===== src/rtl/shift_reg_if.sv =====
// Control/data bundle for the rotating shift register: enable and direction
// in, register contents out. Clock and reset stay as plain ports on the block.
interface shift_reg_if #(
  parameter int N_BITS = 4
);
  logic              i_enable;
  logic              i_selector;
  logic [N_BITS-1:0] o_shift;

  // Source of enable/direction, consumer of the pattern (e.g. tick logic).
  modport master (
    output i_enable,
    output i_selector,
    input  o_shift
  );

  // The shift register itself.
  modport slave (
    input  i_enable,
    input  i_selector,
    output o_shift
  );
endinterface : shift_reg_if


===== src/rtl/shift_reg.sv =====
// Registered N-bit rotating shift register with a clock-enable prescaler.
// Each PRESCALE enabled cycles the contents rotate one position, left
// (toward MSB) when i_selector=0 or right (toward LSB) when i_selector=1.
// Rotation preserves population count, so a nonzero SEED never decays to 0.
module shift_reg #(
  parameter int                N_BITS   = 4,
  parameter logic [N_BITS-1:0] SEED     = N_BITS'(1),
  parameter int                PRESCALE = 1
) (
  input  logic       clock,
  input  logic       i_reset,
  shift_reg_if.slave bus
);

  // Counter must still exist as one bit when PRESCALE is 1.
  localparam int               CNT_W   = (PRESCALE > 1) ? $clog2(PRESCALE) : 1;
  localparam logic [CNT_W-1:0] CNT_MAX = CNT_W'(PRESCALE - 1);

  logic [CNT_W-1:0]  count_q;
  logic [N_BITS-1:0] shift_q;
  logic [N_BITS-1:0] shift_rot;
  logic              step;

  // A step happens on the enabled cycle that closes a prescale period.
  always_comb begin
    step = bus.i_enable && (count_q == CNT_MAX);
  end

  // Current contents rotated by one in the direction sampled this edge.
  always_comb begin
    // NOTE: assign a default before any branch so no path leaves the
    // signal unassigned; an unassigned path would infer a latch.
    shift_rot = shift_q;
    if (bus.i_selector) begin
      shift_rot = {shift_q[0], shift_q[N_BITS-1:1]};
    end else begin
      shift_rot = {shift_q[N_BITS-2:0], shift_q[N_BITS-1]};
    end
  end

  // Prescaler: counts enabled cycles, wraps to zero on each step.
  // Direction changes deliberately do not touch it.
  always_ff @(posedge clock) begin
    // NOTE: registers use non-blocking assignments so every flop samples
    // pre-edge values regardless of statement order.
    if (i_reset) begin
      count_q <= '0;
    end else if (bus.i_enable) begin
      count_q <= step ? '0 : count_q + CNT_W'(1);
    end
  end

  // Pattern register: reset reloads SEED with priority over everything.
  always_ff @(posedge clock) begin
    if (i_reset) begin
      shift_q <= SEED;
    end else if (step) begin
      shift_q <= shift_rot;
    end
  end

  // Output comes straight from the flops; no input-to-output comb path.
  assign bus.o_shift = shift_q;

endmodule : shift_reg


===== src/flat_wrapper.sv =====
// flat-port wrapper written by rule: the top's interface ports become plain ports
module shift_reg_flat 
#(
  parameter int                N_BITS   = 4,
  parameter logic [N_BITS-1:0] SEED     = N_BITS'(1),
  parameter int                PRESCALE = 1
)
  (clock, i_reset, bus_i_enable, bus_i_selector, bus_o_shift);
  shift_reg_if #(.N_BITS(N_BITS)) bus_i ();
  input  logic clock;
  input  logic i_reset;
  input wire logic [$bits(bus_i.i_enable)-1:0] bus_i_enable;
  input wire logic [$bits(bus_i.i_selector)-1:0] bus_i_selector;
  output wire logic [$bits(bus_i.o_shift)-1:0] bus_o_shift;
  assign bus_i.i_enable = bus_i_enable;
  assign bus_i.i_selector = bus_i_selector;
  assign bus_o_shift = bus_i.o_shift;
  shift_reg #(.N_BITS(N_BITS), .SEED(SEED), .PRESCALE(PRESCALE)) u_core (.clock(clock), .i_reset(i_reset), .bus(bus_i));
endmodule

===== config.mk =====
export PLATFORM = asap7
export DESIGN_NAME = shift_reg_flat
export DESIGN_NICKNAME = d
export VERILOG_FILES = /design/src/rtl/shift_reg_if.sv /design/src/rtl/shift_reg.sv /design/src/flat_wrapper.sv
export SDC_FILE = /design/constraint.sdc
export NUM_CORES = 1
export LEC_CHECK = 0
export ABC_AREA = 0
export BUFFER_PORTS_ARGS = -buffer_cell BUFx2_ASAP7_75t_R
export CORE_AREA = 3 3 7.1 7.3
export CORNER = BC
export DETAILED_ROUTE_END_ITERATION = 8
export DIE_AREA = 0 0 10.1 10.3
export GPL_ROUTABILITY_DRIVEN = 0
export PLACE_DENSITY_LB_ADDON = 0.25
export REMOVE_ABC_BUFFERS = 1
export SETUP_SLACK_MARGIN = 10.0
export SYNTH_ARGS = -nofsm -noshare
export SYNTH_HDL_FRONTEND = slang
export SYNTH_SLANG_ARGS = --single-unit

===== constraint.sdc =====
# times in ps, capacitances in fF
create_clock -name clock -period 110 [get_ports clock]
set_clock_uncertainty 15 [all_clocks]
set_input_delay 0 -clock clock [delete_from_list [all_inputs] [get_ports clock]]
set_output_delay 0 -clock clock [all_outputs]
set_load 1 [all_outputs]

==> results of run 1 <==
[layout make-up]
| type | instances | area, sq um |
|---|---|---|
| fillers | 93 | 10.0 |
| multi-input cells | 18 | 1.87 |
| repair buffers | 20 | 1.60 |
| flip-flops and latches | 5 | 1.46 |
| well taps | 30 | 0.875 |
| clock buffers | 4 | 0.292 |
| inverters | 6 | 0.277 |
[power by group through the flow]
| stage | sequential, mW | clock, mW | combinational [mW] |
|---|---|---|---|
| final | 0.0771 | 0.0791 | 0.0451 |
| after global routing | 0.0772 | 0.0838 | 0.0477 |
| after CTS | 0.0783 | 0.0797 | 0.0418 |
| after detailed placement | 0.0815 | 0 | 0.0274 |
| after global placement | 0.0815 | 0 | 0.0274 |
| after floorplan | 0.0810 | 0 | 0.0152 |
[per-stage QoR]
stage / setup slack [ps] / hold WS (ps) / setup TNS [ps] / area, sq um / std cells
3_5_place_dp: -9.34 / 4.25 / -29.6 / 4.99 / 66
2_1_floorplan: -5.14 / -11.0 / -11.4 / 3.60 / 29
5_1_grt: -7.29 / 1.74 / -27.6 / 6.37 / 83
3_3_place_gp: -8.04 / 4.26 / -25.0 / 4.99 / 66
4_1_cts: -4.81 / 0.886 / -22.5 / 6.20 / 81
6_report: -4.66 / 0.573 / -14.6 / 6.37 / 83
[layout by cell type, fill, tap and decap left out]
cell      instances
NAND2x1           7
INVx2             1
AO221x1           1
OR3x1             1
NOR2x1            3
DFFHQNx1          5
BUFx2            14
NAND2x2           1
AOI21x1           1
INVx1             5
BUFx3            10
NOR2x2            1
AO32x1            3
[worst reg2reg max path, stage delays in order, from the launching register on]
cell	delay (ps)
DFFHQNx1	43
NAND2x2	19
NOR2x2	11
AO32x1	22
[worst min path at each step]
| stage | depth (start not counted) | to | from | slack (ps) |
|---|---|---|---|---|
| 2_1_floorplan | 2 | u_core.count_q | bus_i_enable | -11 |
| 3_3_place_gp | 3 | u_core.count_q | bus_i_enable | 4 |
| 3_5_place_dp | 3 | u_core.count_q | bus_i_enable | 4 |
| 4_1_cts | 5 | u_core.bus.o_shift[3] | bus_i_selector | 0.9 |
| 5_1_grt | 5 | u_core.bus.o_shift[3] | bus_i_selector | 2 |
| 6_report | 5 | u_core.bus.o_shift[3] | bus_i_selector | 0.6 |
[routing by layer]
metal / wire length [um] / track usage (%)
M3: 41 / 2.04
M4: 8 / 1.10
M6: 0 / 0
M2: 27 / 1.87
M5: 11 / 1.18
M7: 0 / 0
[registers in the layout (all words and copies together), names as in the netlist]
register,count
u_core.count_q,1
u_core.bus.o_shift,4
[kinds of logic (layout without fill, tap and decap cells)]
group                  Yosys count  after routing  synth area share [%]
and+or+nand+nor                 13             13                  34.0
AOI/OAI and AO/OA                5              5                  16.6
DFF                              5              5                  39.5
buffers and inverters            7             30                  9.88
[what timing repair did]
action	CTS	global route
endpoints found under the hold margin	5	0
setup endpoints to repair	8	8
pin swaps	3	0
gates resized for setup	4	0
hold buffers	7	0
setup buffers	4	2
==> run summary, run 1 <==
CTS Buf Count -> 3
F_max -> 8.72 GHz
Total track usage -> 1.23%
Largest net degree at the start of global routing -> 7
Share of layout cells above drive strength 1 -> 50.9%
Tmin final -> 115 ps
R2r setup slk -> -5 ps
Crit path kind -> flip-flop to flip-flop
Final Power -> 0.201 mW
Pre-antenna DRT Iters -> 2
Dpl hpwl -> 70 um
Final Max Slew Viols -> 0
Async SR Flop Fraction -> 0%
Clock-pin slew on the worst setup and hold paths -> 10 ps
R2R cell count -> 3
CP Data Required Time -> 118 ps
Slew HR -> 90.6%
Die area -> 104 sq um
Seq pwr share -> 38.3%
Top_reg_cell synth -> DFFHQNx1
Routed len/inst -> 1.07 um
Leakage -> 3.67 nW
Setup violators final -> 5
Core ar. -> 16.4 sq um
First-pass GRT wire length -> 150 um
Die width -> 10.1 um
Root Buffer -> BUFx2
Cell Area, Synth -> 3.69 sq um
Clock buffer depth -> 2
Combinational share of power -> 22.4%
Total wire length -> 89 um
# port buffers -> 7
RR Startpoint -> u_core.count_q
Outcome -> finished, violations left
Synth warnings -> 1
Failing checks -> setup timing
Sequential area share after synthesis -> 39.5%
CP Depth -> 3
R2R Path End -> u_core.bus.o_shift[1]
CP Max Fanout -> 6
CP Capture Point -> u_core.bus.o_shift[1]
Initial drt markers -> 9
GRT Residual Overflow -> 0
Num ports -> 8
Site Rows -> 15
Largest stage delay, worst path -> 43 ps
Clk sinks -> 5
Synth top area share -> 39.5%
Initial Util -> 22.5%
Critical path's slowest cell -> DFFHQNx1
Post-layout nets -> 58
Synth top area cells -> DFFHQNx1 40%, NAND2x1 17%, AO32x1 9.5%
Cell Pwr Density -> 31,600 nW/um^2
Area Growth Syn to Fin -> 72.7%
# diodes -> 0
Post-route DRC -> 0
Vias per inst -> 3.84
Worst skew pair latency -> 27 ps
RSZ-0062 raised after global routing -> true
CP Cell Sequence -> NAND2x2, NOR2x2, AO32x1
Crit path capture type -> flip-flop
Cell variety after synth -> 12
Vias in the first global route -> 355
CTS tree -> built
Kind of start point of the critical path -> flip-flop
Synth Instances -> 30
Final Cycle Share -> 104%
Cell internal pwr -> 0.147 mW
Critical path buffers and inverters -> 0
Least-Margin Pin Slew -> 30.2 ps
# Max-Cap Violations -> 0
Antenna viol nets, final -> 0
Switching part of the total power -> 27.0%
Die extent in y -> 10.3 um
Final worst setup slack -> -4.66 ps
Arr. time, crit path -> 122 ps
Depth of the CTS H-tree -> 1
Via count -> 319
Delay-heaviest family, CP -> flip-flops
Net Sw Power -> 0.0544 mW
Fin util -> 38.8%
Worst Hold Class -> input port to flip-flop
Cell type with the highest aggregate area in the netlist -> DFFHQNx1
Top cells by count, synth -> 7 x NAND2x1, 5 x DFFHQNx1, 5 x INVx1, 3 x AO32x1, 3 x NOR2x1
Final hold viol count -> 0
Synthesized area per cell -> 0.123 sq um
Most frequent cell after synthesis -> NAND2x1
Max VDD drop -> 4.32 mV
Clock share of power -> 39.3%
Crit path from -> u_core.count_q
Flops & latches, synth -> 5
(Power assumes the default switching activity.)
==> run 2: changes to the inputs <==
--- a/config.mk
+++ b/config.mk
@@ -9,6 +9,7 @@
 export BUFFER_PORTS_ARGS = -buffer_cell BUFx2_ASAP7_75t_R
 export CORE_AREA = 3 3 7.1 7.3
 export CORNER = BC
+export CTS_BUF_LIST = BUFx8_ASAP7_75t_R
 export DETAILED_ROUTE_END_ITERATION = 8
 export DIE_AREA = 0 0 10.1 10.3
 export GPL_ROUTABILITY_DRIVEN = 0
==> run 2 against run 1 <==
Against the previous run: the flow still finishes with violations (setup timing); critical endpoint unchanged; hold slack improved by 1.1 ps; count of clock-buffer cells in the layout fell by 1; cell count rose by 1.2%; non-clock buffer count rose by 1; sequential share of layout area fell by 1.2 points; sequential power rose by 0.5%; die area did not move; highest routed layer unchanged; core utilization rose by 2.1 points; via count rose by 6.9%; wire length rose by 3.4%; worst setup slack barely moved.
==> run summary, run 2 (synthesis gave the netlist of run 1 again) <==
Leakage -> 4.01 nW (+9.4%)
R2r setup slk -> -5 ps (about the same)
R2R cell count -> 3 (unchanged)
Max VDD drop -> 8.05 mV (+86%)
Fin util -> 41.0% (+2.1 points)
Via count -> 341 (+6.9%)
Vias in the first global route -> 343 (-3.4%)
Least-Margin Pin Slew -> 27.2 ps (-3.04 ps)
Num ports -> 8 (unchanged)
CTS tree -> built
Crit path kind -> flip-flop to flip-flop
RSZ-0062 raised after global routing -> true
Die extent in y -> 10.3 um (unchanged)
Failing checks -> setup timing
CP Cell Sequence -> NAND2x2, NOR2x2, AO32x1
# diodes -> 0 (unchanged)
Delay-heaviest family, CP -> flip-flops
Die area -> 104 sq um (unchanged)
Fin area -> 6.72 sq um (+5.5%)
Final Cycle Share -> 104% (about the same)
Dpl hpwl -> 70 um (unchanged)
Commonest cells after routing, fill and taps aside -> 11 x BUFx2, 10 x BUFx3, 7 x NAND2x1, 6 x INVx1, 5 x DFFHQNx1
Tmin final -> 115 ps (-0.00989 ps)
Pre-antenna DRT Iters -> 4 (+2)
Initial drt markers -> 5 (-4)
GRT Residual Overflow -> 0 (unchanged)
Depth of the CTS H-tree -> 1 (unchanged)
CP Depth -> 3 (unchanged)
Kind of start point of the critical path -> flip-flop
First-pass GRT wire length -> 147 um (-2.0%)
CP Max Fanout -> 6 (unchanged)
Setup violators final -> 5 (unchanged)
Root Buffer -> BUFx8
Final TNS setup -> -16.2 ps (-1.58 ps)
Outcome -> finished, violations left
Final Non-Filler Cells -> 84 (+1.2%)
# Max-Cap Violations -> 0 (unchanged)
Final hold viol count -> 0 (unchanged)
Crit path capture type -> flip-flop
Critical path buffers and inverters -> 0 (unchanged)
Critical path's slowest cell -> DFFHQNx1
Slew HR -> 91.5% (+0.95 points)
F_max -> 8.72 GHz (about the same)
Final Max Slew Viols -> 0 (unchanged)
Final Power -> 0.284 mW (+41%)
Routed len/inst -> 1.10 um (+2.1%)
Clock-pin slew on the worst setup and hold paths -> 7 ps (-3 ps)
Post-layout nets -> 59 (+1.7%)
Initial Util -> 22.5% (unchanged)
Cell Pwr Density -> 42,300 nW/um^2 (+34%)
Area Growth Syn to Fin -> 82.2%
Cell count of the worst hold path -> 4 (-1)
# port buffers -> 7 (unchanged)
Post-route DRC -> 0 (unchanged)
Vias per inst -> 4.06 (+5.6%)
Final worst setup slack -> -4.65 ps (+0.00989 ps)
Die width -> 10.1 um (unchanged)
Worst Hold Slack -> 1.62 ps (+1.05 ps)
Arr. time, crit path -> 127 ps (+4 ps)
Total track usage -> 1.26% (+0.033 points)
Largest stage delay, worst path -> 43 ps (about the same)
Share of layout cells above drive strength 1 -> 50.0% (-0.94 points)
Clock buffer depth -> 2 (unchanged)
CP Data Required Time -> 122 ps (+4 ps)
Max reg flops -> 4 (unchanged)
Antenna viol nets, final -> 0 (unchanged)
Post-Place Cell Area -> 4.99 sq um (unchanged)
Largest net degree at the start of global routing -> 7 (unchanged)
Clk sinks -> 5 (unchanged)
Post-Place Setup Slack -> -9.34 ps (unchanged)
Core ar. -> 16.4 sq um (unchanged)
CTS Buf Count -> 3 (unchanged)
Site Rows -> 15 (unchanged)
Placed insts -> 66 (unchanged)
Total wire length -> 92 um (+3.4%)
Commonest non-fill, non-tap cell in the layout -> BUFx2
Worst Hold Class -> input port to flip-flop
Worst skew pair latency -> 31 ps (+4 ps)
## run 2: cell count changes in the layout (fill, tap and decap cells not counted)
cell	previous run	this run
BUFx8	0	3
INVx1	5	6
BUFx2	14	11
## run 2: routing by layer
| metal | GRT usage [%] | wire length [um] |
|---|---|---|
| M5 | 1.41 | 13 |
| M4 | 1.22 | 9 |
| M3 | 1.96 | 40 |
| M7 | 0 | 0 |
| M6 | 0 | 0 |
| M2 | 1.84 | 29 |
## run 2: area by class of cell
cell class	instances	area, sq um
Inverter	6	0.277
Multi-Input combinational cell	18	1.87
Timing Repair Buffer	21	1.68
Clock inverter	1	0.0437
Clock buffer	3	0.525
Fill cell	95	9.68
Tap cell	30	0.875
Sequential cell	5	1.46
## run 2: report_power, final
| group | switching [mW] | internal, mW |
|---|---|---|
| logic | 0.0201 | 0.0258 |
| clock network | 0.0361 | 0.125 |
| registers | 0.00316 | 0.0743 |
| total | 0.0593 | 0.225 |
## run 2: worst min-delay path, delay by kind of cell
kind,cells,cell delay (ps)
buffers and inverters,3,40
AOI/OAI and AO/OA,1,17
## run 2: path summary, 6_finish.rpt
| path | startpoint | to |
|---|---|---|
| worst max register to register | u_core.count_q | u_core.bus.o_shift[1] |
| worst max-delay path | u_core.count_q | u_core.bus.o_shift[1] |
| worst min register to register | u_core.count_q | u_core.count_q |
| worst min-delay path | i_reset | u_core.bus.o_shift[0] |
## run 2: timing repair
action | CTS | global route
hold buffers | 8 | 0
pin swaps | 2 | 1
endpoints found under the hold margin | 5 | 0
resized for setup | 4 | 0
setup buffers | 6 | 0
endpoints found under the setup margin | 8 | 8
